==> config.mk <==
export PLATFORM = ihp-sg13g2
export DESIGN_NAME = lsu_ctrl
export DESIGN_NICKNAME = d
export VERILOG_FILES = /design/src/rtl/lsu_ctrl.sv
export SDC_FILE = /design/constraint.sdc
export NUM_CORES = 1
export LEC_CHECK = 0
export ABC_AREA = 1
export BUFFER_PORTS_ARGS = -buffer_cell sg13g2_buf_2
export CORE_MARGIN = 17
export CORE_UTILIZATION = 41
export CTS_CLUSTER_DIAMETER = 40
export DETAILED_ROUTE_END_ITERATION = 7
export PLACE_DENSITY = 0.76
export SLEW_MARGIN = 0
export SYNTH_ARGS = -nofsm -noshare
export SYNTH_HDL_FRONTEND = slang
export SYNTH_SLANG_ARGS = --single-unit
==> constraint.sdc <==
create_clock -name clk -period 0.95 [get_ports clk]
set_input_delay 0.19 -clock clk [delete_from_list [all_inputs] [get_ports clk]]
set_output_delay 0.19 -clock clk [all_outputs]
set_load 0.02 [all_outputs]
==> src/rtl/lsu_ctrl.sv <==
// lsu_ctrl: multi-cycle load/store unit (LB/LBU/LH/LHU/LW/SB/SH/SW) with alignment check,
// req/ack memory bus, byte-lane select with sign/zero extension and store-lane replication.
// Optional bus timeout: define LSU_BUS_TIMEOUT_EN to abort an access after TIMEOUT_CYCLES
// cycles without mem_ack; otherwise the unit waits indefinitely and o_bus_err stays 0.
module lsu_ctrl #(
    parameter int TIMEOUT_CYCLES = 255
) (
    input  logic        clk,
    input  logic        rst,
    input  logic        i_start,
    input  logic [2:0]  i_op,
    input  logic [31:0] i_addr,
    input  logic [31:0] i_wdata,
    output logic        o_busy,
    output logic        o_done,
    output logic [31:0] o_rdata,
    output logic        o_addr_err,
    output logic        o_bus_err,
    output logic        o_mem_req,
    output logic        o_mem_we,
    output logic [31:0] o_mem_addr,
    output logic [3:0]  o_mem_be,
    output logic [31:0] o_mem_wdata,
    input  logic        i_mem_ack,
    input  logic [31:0] i_mem_rdata
);
    typedef enum logic {S_IDLE, S_ACCESS} state_t;

    state_t      r_state;
    state_t      w_next;
    logic [2:0]  r_op;
    logic [1:0]  r_lane;
    logic        r_done;
    logic [31:0] r_rdata;
    logic        r_addr_err;
    logic        r_bus_err;
    logic        r_mem_req;
    logic        r_mem_we;
    logic [31:0] r_mem_addr;
    logic [3:0]  r_mem_be;
    logic [31:0] r_mem_wdata;

    logic        w_accept;
    logic        w_misalign;
    logic        w_go;
    logic        w_timeout;
    logic        w_finish;
    logic        w_size_byte;
    logic        w_size_half;
    logic        w_we;
    logic [3:0]  w_be;
    logic [31:0] w_wdata;
    logic        w_is_load;
    logic [7:0]  w_byte;
    logic [15:0] w_half;
    logic [31:0] w_load;

    // request decode: access size, alignment, lane masks and replicated store data
    always_comb begin
        w_size_byte = (i_op == 3'b000) || (i_op == 3'b001) || (i_op == 3'b101);
        w_size_half = (i_op == 3'b010) || (i_op == 3'b011) || (i_op == 3'b110);
        w_misalign  = (w_size_half && i_addr[0]) ||
                      (!w_size_byte && !w_size_half && (i_addr[1:0] != 2'b00));
        w_accept    = (r_state == S_IDLE) && i_start;
        w_go        = w_accept && !w_misalign;
        w_we        = i_op[2] & (i_op != 3'b100);
        w_be        = w_size_half ? (i_addr[1] ? 4'b1100 : 4'b0011) :
                      w_size_byte ? (4'b0001 << i_addr[1:0]) : 4'b1111;
        w_wdata     = w_size_byte ? {4{i_wdata[7:0]}} :
                      w_size_half ? {2{i_wdata[15:0]}} : i_wdata;
    end

    // load path: pick the addressed lane of the returned word and extend it
    always_comb begin
        w_is_load = !(r_op[2] && (r_op[1:0] != 2'b00));
        w_byte    = i_mem_rdata[{r_lane, 3'b000} +: 8];
        w_half    = i_mem_rdata[{r_lane[1], 4'b0000} +: 16];
        w_load    = (r_op == 3'b000) ? {{24{w_byte[7]}}, w_byte} :
                    (r_op == 3'b001) ? {24'h0, w_byte} :
                    (r_op == 3'b010) ? {{16{w_half[15]}}, w_half} :
                    (r_op == 3'b011) ? {16'h0, w_half} : i_mem_rdata;
    end

`ifdef LSU_BUS_TIMEOUT_EN
    logic [7:0] r_cnt;

    // wait counter: restarts on each accepted access, counts ACCESS cycles without ack
    always_ff @(posedge clk) begin
        if (rst || w_go)
            r_cnt <= 8'd0;
        else if (r_state == S_ACCESS && !i_mem_ack)
            r_cnt <= r_cnt + 8'd1;
    end

    assign w_timeout = (r_state == S_ACCESS) && !i_mem_ack &&
                       ((r_cnt + 8'd1) == 8'(TIMEOUT_CYCLES));
`else
    assign w_timeout = 1'b0;
`endif

    assign w_finish = (r_state == S_ACCESS) && (i_mem_ack || w_timeout);

    // next-state logic: enter ACCESS on an aligned start, leave on ack or timeout
    always_comb begin
        w_next = r_state;
        w_next = (r_state == S_IDLE) ? (w_go ? S_ACCESS : S_IDLE) :
                 (w_finish ? S_IDLE : S_ACCESS);
    end

    // state register
    always_ff @(posedge clk) begin
        if (rst)
            r_state <= S_IDLE;
        else
            r_state <= w_next;
    end

    // registered bus outputs, completion pulse, status flags and load result
    always_ff @(posedge clk) begin
        if (rst) begin
            r_op        <= 3'b000;
            r_lane      <= 2'b00;
            r_done      <= 1'b0;
            r_rdata     <= 32'h0;
            r_addr_err  <= 1'b0;
            r_bus_err   <= 1'b0;
            r_mem_req   <= 1'b0;
            r_mem_we    <= 1'b0;
            r_mem_addr  <= 32'h0;
            r_mem_be    <= 4'b0000;
            r_mem_wdata <= 32'h0;
        end else begin
            r_done <= 1'b0;
            if (w_accept && w_misalign) begin
                r_done     <= 1'b1;
                r_addr_err <= 1'b1;
                r_bus_err  <= 1'b0;
            end
            if (w_go) begin
                r_op        <= i_op;
                r_lane      <= i_addr[1:0];
                r_addr_err  <= 1'b0;
                r_bus_err   <= 1'b0;
                r_mem_req   <= 1'b1;
                r_mem_we    <= w_we;
                r_mem_addr  <= {i_addr[31:2], 2'b00};
                r_mem_be    <= w_be;
                r_mem_wdata <= w_wdata;
            end
            if (w_finish) begin
                r_mem_req <= 1'b0;
                r_done    <= 1'b1;
                r_bus_err <= w_timeout;
                if (!w_timeout && w_is_load)
                    r_rdata <= w_load;
            end
        end
    end

    assign o_busy      = (r_state == S_ACCESS);
    assign o_done      = r_done;
    assign o_rdata     = r_rdata;
    assign o_addr_err  = r_addr_err;
    assign o_bus_err   = r_bus_err;
    assign o_mem_req   = r_mem_req;
    assign o_mem_we    = r_mem_we;
    assign o_mem_addr  = r_mem_addr;
    assign o_mem_be    = r_mem_be;
    assign o_mem_wdata = r_mem_wdata;
endmodule

==> results of run 1 <==
-- logic make-up after synthesis --
| logic type | synth area share |
|---|---|
| buffers and inverters | 0.101 |
| AND/OR/NAND/NOR | 0.293 |
| other | 0.00134 |
| AO/OA/AOI/OAI | 0.118 |
| flip-flops | 0.487 |
-- state kept, by name (all words and copies together) (netlist names), 2 cells and up --
name and count:
o_mem_wdata 32, o_mem_addr 30, o_mem_be 4, r_lane 2
o_rdata 32, r_op 3
-- through the flow --
| step | setup WS (ps) | instances | power [µW] | instance area, µm² | hold WS (ps) |
|---|---|---|---|---|---|
| floorplan | -19.5 | 849 | 7520 | 11700 | 281 |
| global placement | -222 | 1150 | 8190 | 14300 | 284 |
| detailed placement | -271 | 1150 | 8220 | 14300 | 287 |
| CTS | -46.6 | 1202 | 12300 | 15400 | 23.7 |
| global route | -151 | 1214 | 12800 | 16000 | 23.2 |
| finish | -95.7 | 1214 | 12400 | 16000 | 49.7 |
-- placed cells by master (no fill, tap or decap), drive strengths merged --
master	netlist	layout
nand3	66	66
tielo	1	3
tiehi	1	108
a21oi	62	62
nor2b	16	16
nand3b	1	1
buf	54	415
o21ai	79	79
dfrbpq	108	108
nand2	201	201
nor2	68	68
nand2b	2	2
nor3	34	34
inv	47	51
-- timing repair --
action	4_1_cts	5_1_grt
setup endpoints to repair	105	106
endpoints found under the hold margin	0	0
pin swaps	5	17
resized for setup	29	87
setup buffers	20	12
-- power groups by stage --
stage	sequential, µW	clock [µW]	combinational [µW]
finish	6600	4010	1810
global route	6620	4250	1970
CTS	6600	4090	1650
detailed placement	6650	0	1570
global placement	6650	0	1540
floorplan	6770	0	759
-- area by class of cell --
class | count | area, µm²
repair buffers | 387 | 4010
clock inverters | 4 | 21.8
flip-flops and latches | 108 | 5300
clock buffers | 28 | 829
tie cells | 111 | 806
multi-input cells | 529 | 4740
inverters | 47 | 301
fillers | 1373 | 9750
-- worst reg2reg max path: cells and delay by family, from the launching register on --
kind | cells | stage delay [ps]
AND/OR/NAND/NOR | 6 | 440
buffers and inverters | 4 | 290
flip-flops | 1 | 190
-- layer usage --
layer,track usage,vias up,routed length [µm]
Metal4,0,0,791
Metal3,0.144,140,11900
Metal2,0.241,2677,15300
Metal5,0,-,0
Metal1,-,3313,-
-- how the worst max path moves through the flow --
stage               slack [ps]              end    start  depth (start not counted)
floorplan                  -20  o_mem_wdata[15]  i_op[0]                         10
global placement          -220  o_mem_wdata[17]  i_op[0]                         11
detailed placement        -270    o_mem_addr[5]  i_op[0]                         11
CTS                        -50      o_rdata[13]  r_op[1]                          8
global route              -150       o_rdata[9]  r_op[2]                         10
finish                    -100       o_rdata[8]  r_op[2]                         10
==> metrics.md, run 1 <==
| Metric | Value |
|---|---|
| Final setup margin | `-95.7 ps` |
| Final GP Congestion | `0.567` |
| Total CTS buffers | `17` |
| CP required | `1120 ps` |
| Hold Crit Start | `i_addr[2]` |
| Max cap viols | `0` |
| Remaining Overflow, GRT | `0` |
| Die ar. | `38700 µm²` |
| Fin util | `0.622` |
| Logic pwr share | `0.146` |
| Critical path's largest stage delay | `190 ps` |
| Reg2reg path depth | `10` |
| Worst path cell trace | `buf_1 > nor2_2 > nand2_2 > buf_8 > inv_8 > buf_2 > nor2_1 > nor3_1 > nor3_2 > nor2_1` |
| Leakage | `0.724 µW` |
| Root Buffer | `buf_8` |
| Total global-route track usage | `0.0936` |
| TritonCTS clock tree | `built` |
| RSZ-0062 raised after global routing | `yes` |
| I/O pin count | `209` |
| Most common cell in the netlist | `nand2_1` |
| Routed len/inst | `23.1 µm` |
| Max-fanout violation count | `1` |
| Final antenna-violating net count | `0` |
| Crit Path Category | `flip-flop to flip-flop` |
| Area Growth Syn to Fin | `47.5%` |
| Yosys top cell by area | `dfrbpq_1` |
| Post-Syn Instances | `740` |
| Crit path time final | `1050 ps` |
| Hold Vio Cnt, Final | `0` |
| Hold depth | `3` |
| Critical Path Start Type | `flip-flop` |
| Cell Int Power | `9990 µW` |
| FMAX | `956 MHz` |
| Vias in the first global route | `6225` |
| Switching portion of total power | `0.195` |
| Worst path top cell family by delay | `simple AND/OR/NAND/NOR gates` |
| Dpl hpwl | `22400 µm` |
| Pin count of the biggest net entering global routing | `17` |
| Maximum clock insertion buffer count | `2` |
| R2r setup slk | `-100 ps` |
| Synth Cell Area | `10900 µm²` |
| WL final | `28000 µm` |
| Port Buffer Count | `205` |
| Fin Clk Skew | `12.8 ps` |
| Slew Limit Fails | `0` |
| Sw Pwr | `2430 µW` |
| FP Rows | `42` |
| Post-CTS Hold Buffers | `0` |
| Syn_area_per_cell | `14.7 µm²` |
| Clock latency on the worst-skew pair | `310 ps` |
| Max_slew headroom | `0.925` |
| Antenna violations before repair | `0` |
| First-pass GRT wire length | `41400 µm` |
| Fraction of layout cells with a size suffix above 1 | `0.344` |
| Worst Hold End | `o_mem_addr[2]` |
| ANT cells | `0` |
| CP arrival | `1220 ps` |
| Sequential element share of the synthesized area | `0.487` |
| CP Capture Type | `flip-flop` |
| Status | `finished, violations left` |
| Slowest CP cell | `dfrbpq_2` |
| Via density | `5.05` |
| Tap cells | `0` |
| DRC | `0` |
| Clock Sinks | `108` |
| Worst r2r src | `r_op[2]` |
| Setup tns final | `-3510 ps` |
| Die width | `197 µm` |
| Initial Util | `0.422` |
| Via count | `6130` |
| Number of setup violations in the final report | `81` |
| Main synth FF type | `dfrbpq_1` |
| Hold WC Path Type | `primary input to flip-flop` |
| Synth top cells by count | `166 x nand2_1, 108 x dfrbpq_1, 79 x o21ai_1` |
| Power density cells | `776 nW/µm²` |
| Final #Nets | `1304` |
| H-tree depth | `4` |
| Drt pass-1 iters | `4` |
| DR iter-0 viols | `275` |
| Final worst-path cycle share | `1.10` |
| Critical Path Fanout Max | `6` |
| WP buf/inv | `4` |
| Flop pwr share | `0.531` |
| Synth unique cells | `23` |
| Syn. warnings | `1` |
| Flops & latches, synth | `108` |
| Clock power frac | `0.323` |
| Slew @ Worst Pin | `189 ps` |
| Failing checks | `max-fanout violations, negative setup slack` |
| Maximum VDD drop | `32.7 mV` |
| Yosys top cell area share | `0.487` |
| Cell mode on critical path | `nor2_1` |
| Synth area leaders | `dfrbpq_1 49%, nand2_1 11%, o21ai_1 6.6%` |
| Clock transition at the registers of the reported paths | `30 ps` |
| Die Height | `197 µm` |
| Core region area | `25800 µm²` |
| R2r endpoint | `o_rdata[8]` |
(Power assumes the default switching activity.)
==> inputs of run 2 (changes only) <==
--- a/config.mk
+++ b/config.mk
@@ -8,10 +8,10 @@
 export ABC_AREA = 1
 export BUFFER_PORTS_ARGS = -buffer_cell sg13g2_buf_2
 export CORE_MARGIN = 17
-export CORE_UTILIZATION = 41
+export CORE_UTILIZATION = 48
 export CTS_CLUSTER_DIAMETER = 40
 export DETAILED_ROUTE_END_ITERATION = 7
-export PLACE_DENSITY = 0.76
+export PLACE_DENSITY = 0.86
 export SLEW_MARGIN = 0
 export SYNTH_ARGS = -nofsm -noshare
 export SYNTH_HDL_FRONTEND = slang
==> metrics.md, run 2 (same netlist as run 1, synthesis figures left out) <==
| Metric | Value |
|---|---|
| Clock latency on the worst-skew pair | `300 ps (was 310 ps)` |
| Fin Clk Skew | `3.61 ps (was 12.8 ps)` |
| Hold Crit Start | `i_addr[10] (was i_addr[2])` |
| Post-Layout Cell Count | `1190 (was 1214)` |
| Antenna violations before repair | `0 (unchanged)` |
| Status | `finished, violations left (unchanged)` |
| Initial Util | `0.492 (was 0.422)` |
| Remaining Overflow, GRT | `0 (unchanged)` |
| Failing checks | `max-fanout violations, negative setup slack (unchanged)` |
| TritonCTS clock tree | `built (unchanged)` |
| First-pass GRT wire length | `40500 µm (was 41400 µm)` |
| Final GP Congestion | `0.566 (was 0.567)` |
| Port Buffer Count | `205 (unchanged)` |
| Total CTS buffers | `17 (unchanged)` |
| ANT cells | `0 (unchanged)` |
| Clock transition at the registers of the reported paths | `30 ps (about the same)` |
| Root Buffer | `buf_8 (unchanged)` |
| Routed len/inst | `23.7 µm (was 23.1 µm)` |
| Final antenna-violating net count | `0 (unchanged)` |
| Number of setup violations in the final report | `68 (was 81)` |
| FMAX | `957 MHz (was 956 MHz)` |
| Placed Cells | `1147 (was 1150)` |
| Final Cell Area | `15800 µm² (was 16000 µm²)` |
| Via count | `6323 (was 6130)` |
| R2r endpoint | `o_rdata[10] (was o_rdata[8])` |
| Slew Limit Fails | `0 (unchanged)` |
| Slew @ Worst Pin | `176 ps (was 189 ps)` |
| Clock Sinks | `108 (unchanged)` |
| WL final | `28200 µm (was 28000 µm)` |
| Final worst-path cycle share | `1.10 (about the same)` |
| Max-fanout violation count | `1 (unchanged)` |
| Crit Path Category | `flip-flop to flip-flop (unchanged)` |
| Reg2reg path depth | `9 (was 10)` |
| Via density | `5.31 (was 5.05)` |
| Setup tns final | `-2700 ps (was -3510 ps)` |
| Crit path time final | `1050 ps (about the same)` |
| Worst Hold End | `o_mem_addr[10] (was o_mem_addr[2])` |
| Final setup margin | `-95.0 ps (was -95.7 ps)` |
| Leakage | `0.513 µW (was 0.724 µW)` |
| Fillcell total | `1046 (was 1373)` |
| Hold depth | `3 (unchanged)` |
| Hold Slack | `50.5 ps (was 49.7 ps)` |
| CP Capture Type | `flip-flop (unchanged)` |
| Fraction of layout cells with a size suffix above 1 | `0.348 (was 0.344)` |
| Power density cells | `781 nW/µm² (was 776 nW/µm²)` |
| Hold Vio Cnt, Final | `0 (unchanged)` |
| Dpl hpwl | `22100 µm (was 22400 µm)` |
| Hold WC Path Type | `primary input to flip-flop (unchanged)` |
| Die Height | `184 µm (was 197 µm)` |
| Critical Path Fanout Max | `5 (was 6)` |
| Drt pass-1 iters | `5 (was 4)` |
| Die width | `184 µm (was 197 µm)` |
| Max_slew headroom | `0.930 (was 0.925)` |
| Critical path's largest stage delay | `220 ps (was 190 ps)` |
| Tap cells | `0 (unchanged)` |
| FP Rows | `39 (was 42)` |
| Pin count of the biggest net entering global routing | `17 (unchanged)` |
| Total global-route track usage | `0.104 (was 0.0936)` |
| Die ar. | `34000 µm² (was 38700 µm²)` |
| Maximum clock insertion buffer count | `2 (unchanged)` |
| Worst path cell trace | `inv_4 > nand2_2 > nand3_1 > nand2_2 > nor3_2 > buf_2 > buf_2 > nor3_1 > nor2_1 (was buf_1 > nor2_2 > nand2_2 > buf_8 > inv_8 > buf_2 > nor2_1 > nor3_1 > nor3_2 > nor2_1)` |
| DR iter-0 viols | `456 (was 275)` |
| Worst path top cell family by delay | `simple AND/OR/NAND/NOR gates (unchanged)` |
| H-tree depth | `4 (unchanged)` |
| Vias in the first global route | `6186 (was 6225)` |
| Final #Nets | `1280 (was 1304)` |
| Critical Path Start Type | `flip-flop (unchanged)` |
| I/O pin count | `209 (unchanged)` |
| Area Growth Syn to Fin | `45.7% (was 47.5%)` |
| Slowest CP cell | `dfrbpq_2 (unchanged)` |
| CP arrival | `1220 ps (about the same)` |
| Commonest non-fill, non-tap cells in the layout | `236 x buf_2, 131 x nand2_1, 108 x tiehi (was 241 x buf_2, 140 x nand2_1, 109 x buf_1)` |
| Maximum VDD drop | `19.3 mV (was 32.7 mV)` |
| RSZ-0062 raised after global routing | `yes (unchanged)` |
| Core region area | `22100 µm² (was 25800 µm²)` |
| CP required | `1120 ps (about the same)` |
| Dpl ws | `-242 ps (was -271 ps)` |
| Post-place instance area | `14200 µm² (was 14300 µm²)` |
| Most common cell after layout, fill and taps aside | `buf_2 (unchanged)` |
| WP buf/inv | `3 (was 4)` |
| R2r setup slk | `-100 ps (about the same)` |
| DRC | `0 (unchanged)` |
| Max cap viols | `0 (unchanged)` |
| Worst r2r src | `r_lane[1] (was r_op[2])` |
run 2: cell count changes in the layout (fill, tap and decap cells not counted), sizes merged:
cell / change
buf: -24
run 2: worst max-delay path by stage:
stage	start	endpoint	slack (ps)	cells after the start
floorplan	i_op[0]	o_mem_wdata[15]	-20	10
global placement	i_op[0]	o_mem_wdata[4]	-190	9
detailed placement	i_op[0]	o_mem_addr[27]	-240	10
CTS	r_lane[1]	o_rdata[30]	-70	7
global route	r_lane[1]	o_rdata[10]	-140	8
finish	r_lane[1]	o_rdata[10]	-100	9
run 2: what timing repair did:
action,in CTS,in global routing
setup buffers,2,9
hold buffers,0,0
pin swaps,5,12
setup endpoints to repair,99,86
gates resized for setup,22,96
gates cloned,0,0
run 2: report_power, final:
group | internal (µW) | switching, µW
clock | 2660 | 1320
sequential | 6500 | 101
combinational | 786 | 988
total | 9950 | 2400
run 2: worst register-to-register path, delay by kind of cell, from the launching register on:
kind	cells	stage delay [ps]
AND/OR/NAND/NOR	6	410
flip-flops	1	220
buffers and inverters	3	290
run 2: layout make-up:
class,instances,area [µm²],area share
Clock inverter,4,21.8,0.00138
Clock buffer,28,829,0.0524
Sequential cell,108,5300,0.335
Multi-Input combinational cell,529,4790,0.303
Inverter,47,285,0.0180
Tie cell,111,806,0.0509
Timing Repair Buffer,363,3790,0.239
run 2: metrics by stage:
stage	utilization	total power, µW
after floorplan	-	7520
after detailed placement	0.643	8190
after global placement	0.643	8140
after CTS	0.687	12200
after global routing	0.717	12700
final	0.717	12400
run 2: metal layers:
metal	GRT usage	vias up	wire length, µm
Metal5	0	-	57
Metal4	0.000661	6	1430
Metal3	0.161	248	11600
Metal2	0.267	2796	15100
Metal1	-	3273	-
==> inputs of run 3 (changes only) <==
--- a/config.mk
+++ b/config.mk
@@ -9,6 +9,7 @@
 export BUFFER_PORTS_ARGS = -buffer_cell sg13g2_buf_2
 export CORE_MARGIN = 17
 export CORE_UTILIZATION = 48
+export CTS_BUF_LIST = sg13g2_buf_4
 export CTS_CLUSTER_DIAMETER = 40
 export DETAILED_ROUTE_END_ITERATION = 7
 export PLACE_DENSITY = 0.86
==> metrics.md, run 3 (same netlist as run 1, synthesis figures left out) <==
| Metric | Value |
|---|---|
| Slew Limit Fails | `0 (unchanged)` |
| Clock latency on the worst-skew pair | `310 ps (was 300 ps)` |
| Number of setup violations in the final report | `73 (was 68)` |
| Antenna violations before repair | `0 (unchanged)` |
| Slew @ Worst Pin | `251 ps (was 176 ps)` |
| Die ar. | `34000 µm² (unchanged)` |
| Fraction of layout cells with a size suffix above 1 | `0.380 (was 0.348)` |
| Crit path time final | `1070 ps (was 1050 ps)` |
| Clock Sinks | `108 (unchanged)` |
| Dpl ws | `-242 ps (unchanged)` |
| Hold WC Path Type | `primary input to flip-flop (unchanged)` |
| Final GP Congestion | `0.566 (unchanged)` |
| RSZ-0062 raised after global routing | `yes (unchanged)` |
| Hold Vio Cnt, Final | `0 (unchanged)` |
| Maximum clock insertion buffer count | `2 (unchanged)` |
| Critical Path Start Type | `flip-flop (unchanged)` |
| Commonest non-fill, non-tap cells in the layout | `220 x buf_2, 114 x nand2_1, 108 x tiehi (was 236 x buf_2, 131 x nand2_1, 108 x tiehi)` |
| Tap cells | `0 (unchanged)` |
| Root Buffer | `buf_4 (was buf_8)` |
| Critical Path Fanout Max | `5 (unchanged)` |
| TritonCTS clock tree | `built (unchanged)` |
| Core region area | `22100 µm² (unchanged)` |
| Max_slew headroom | `0.900 (was 0.930)` |
| Worst r2r src | `r_lane[1] (unchanged)` |
| Die Height | `184 µm (unchanged)` |
| Failing checks | `max-fanout violations, negative setup slack (unchanged)` |
| Max cap viols | `0 (unchanged)` |
| Final worst-path cycle share | `1.13 (was 1.10)` |
| First-pass GRT wire length | `41200 µm (was 40500 µm)` |
| CP required | `1150 ps (was 1120 ps)` |
| Via count | `6570 (was 6323)` |
| Via density | `5.42 (was 5.31)` |
| Area Growth Syn to Fin | `50.1% (was 45.7%)` |
| Max-fanout violation count | `1 (unchanged)` |
| Slowest CP cell | `dfrbpq_2 (unchanged)` |
| Setup tns final | `-3900 ps (was -2700 ps)` |
| Final #Nets | `1302 (was 1280)` |
| H-tree depth | `4 (unchanged)` |
| Crit. Startpoint | `r_lane[1] (unchanged)` |
| CP arrival | `1270 ps (was 1220 ps)` |
| Die width | `184 µm (unchanged)` |
| Area of the multi-input gates | `4990 µm² (was 4790 µm²)` |
| Register area | `5300 µm² (unchanged)` |
| Maximum VDD drop | `8.78 mV (was 19.3 mV)` |
| DR iter-0 viols | `565 (was 456)` |
| Final antenna-violating net count | `0 (unchanged)` |
| Critical path's largest stage delay | `250 ps (was 220 ps)` |
| Status | `finished, violations left (unchanged)` |
| Most common cell after layout, fill and taps aside | `buf_2 (unchanged)` |
| I/O pin count | `209 (unchanged)` |
| WP buf/inv | `2 (was 3)` |
| Hold Crit Start | `i_addr[17] (was i_addr[10])` |
| CP Capture Type | `flip-flop (unchanged)` |
| Worst path cell trace | `buf_8 > nand2_2 > buf_8 > nor2_1 > nor3_2 > nor3_2 > nor2_2 (was inv_4 > nand2_2 > nand3_1 > nand2_2 > nor3_2 > buf_2 > buf_2 > nor3_1 > nor2_1)` |
| Power density cells | `634 nW/µm² (was 781 nW/µm²)` |
| Dpl hpwl | `22100 µm (unchanged)` |
| Fin Clk Skew | `5.51 ps (was 3.61 ps)` |
| Worst path top cell family by delay | `simple AND/OR/NAND/NOR gates (unchanged)` |
| FP Rows | `39 (unchanged)` |
| Crit Path Category | `flip-flop to flip-flop (unchanged)` |
| Pin count of the biggest net entering global routing | `17 (unchanged)` |
| Initial Util | `0.492 (unchanged)` |
| WL final | `30400 µm (was 28200 µm)` |
| Vias in the first global route | `6282 (was 6186)` |
| ANT cells | `0 (unchanged)` |
| Final setup margin | `-123 ps (was -95.0 ps)` |
| Drt pass-1 iters | `5 (unchanged)` |
| Total global-route track usage | `0.106 (was 0.104)` |
| Port Buffer Count | `205 (unchanged)` |
| Remaining Overflow, GRT | `0 (unchanged)` |
| Fillcell total | `927 (was 1046)` |
| DRC | `0 (unchanged)` |
| Hold Slack | `39.6 ps (was 50.5 ps)` |
| Leakage | `0.506 µW (was 0.513 µW)` |
| Clock transition at the registers of the reported paths | `60 ps (was 30 ps)` |
| Total CTS buffers | `17 (unchanged)` |
| Routed len/inst | `25.1 µm (was 23.7 µm)` |
| FMAX | `932 MHz (was 957 MHz)` |
-- run 3: path summary, 6_finish.rpt --
path / end / slack [ps] / cells after the start
worst max-delay path: o_rdata[8] / -120 / 7
worst min-delay path: o_mem_addr[17] / 40 / 3
worst max register to register: o_rdata[8] / -120 / 7
worst min register to register: o_mem_we / 300 / 2
-- run 3: layout make-up --
class                   instances  share of cell area
flip-flops and latches        108               0.325
repair buffers                385               0.281
clock inverters                15             0.00501
tie cells                     111              0.0494
multi-input cells             529               0.306
clock buffers                  17              0.0151
inverters                      47              0.0178
-- run 3: report_power, final --
group | total, µW | switching, µW | internal, µW
clock | 1730 | 1020 | 704
sequential | 6570 | 107 | 6460
combinational | 2040 | 1070 | 978
-- run 3: tightest hold or removal path, cell delays in order --
cell,delay (ps)
buf_2,60
nand2_2,30
nand2_1,30
-- run 3: routing by layer --
metal   vias up  wire length [µm]  GRT usage  share of wire
Metal1     3315                 -          -              -
Metal2     2892             16200      0.272           0.53
Metal3      358             11900      0.162           0.39
Metal4        5              2260    0.00106          0.074
Metal5        -                41          0         0.0013
-- run 3: per-stage QoR --
stage / power (µW) / instances / utilization / instance area (µm²)
after floorplan: 7520 / 849 / - / 11700
after detailed placement: 8190 / 1147 / 0.643 / 14200
after CTS: 9990 / 1186 / 0.682 / 15000
after global routing: 10700 / 1212 / 0.738 / 16300
final: 10300 / 1212 / 0.738 / 16300
after global placement: 8140 / 1147 / 0.643 / 14200
-- run 3: what timing repair did --
item                                    CTS  global route
endpoints found under the setup margin  100            90
setup buffers                             7            10
pin swaps                                16            43
hold buffers                              0            16
resized for setup                        72           124
endpoints found under the hold margin     0            16
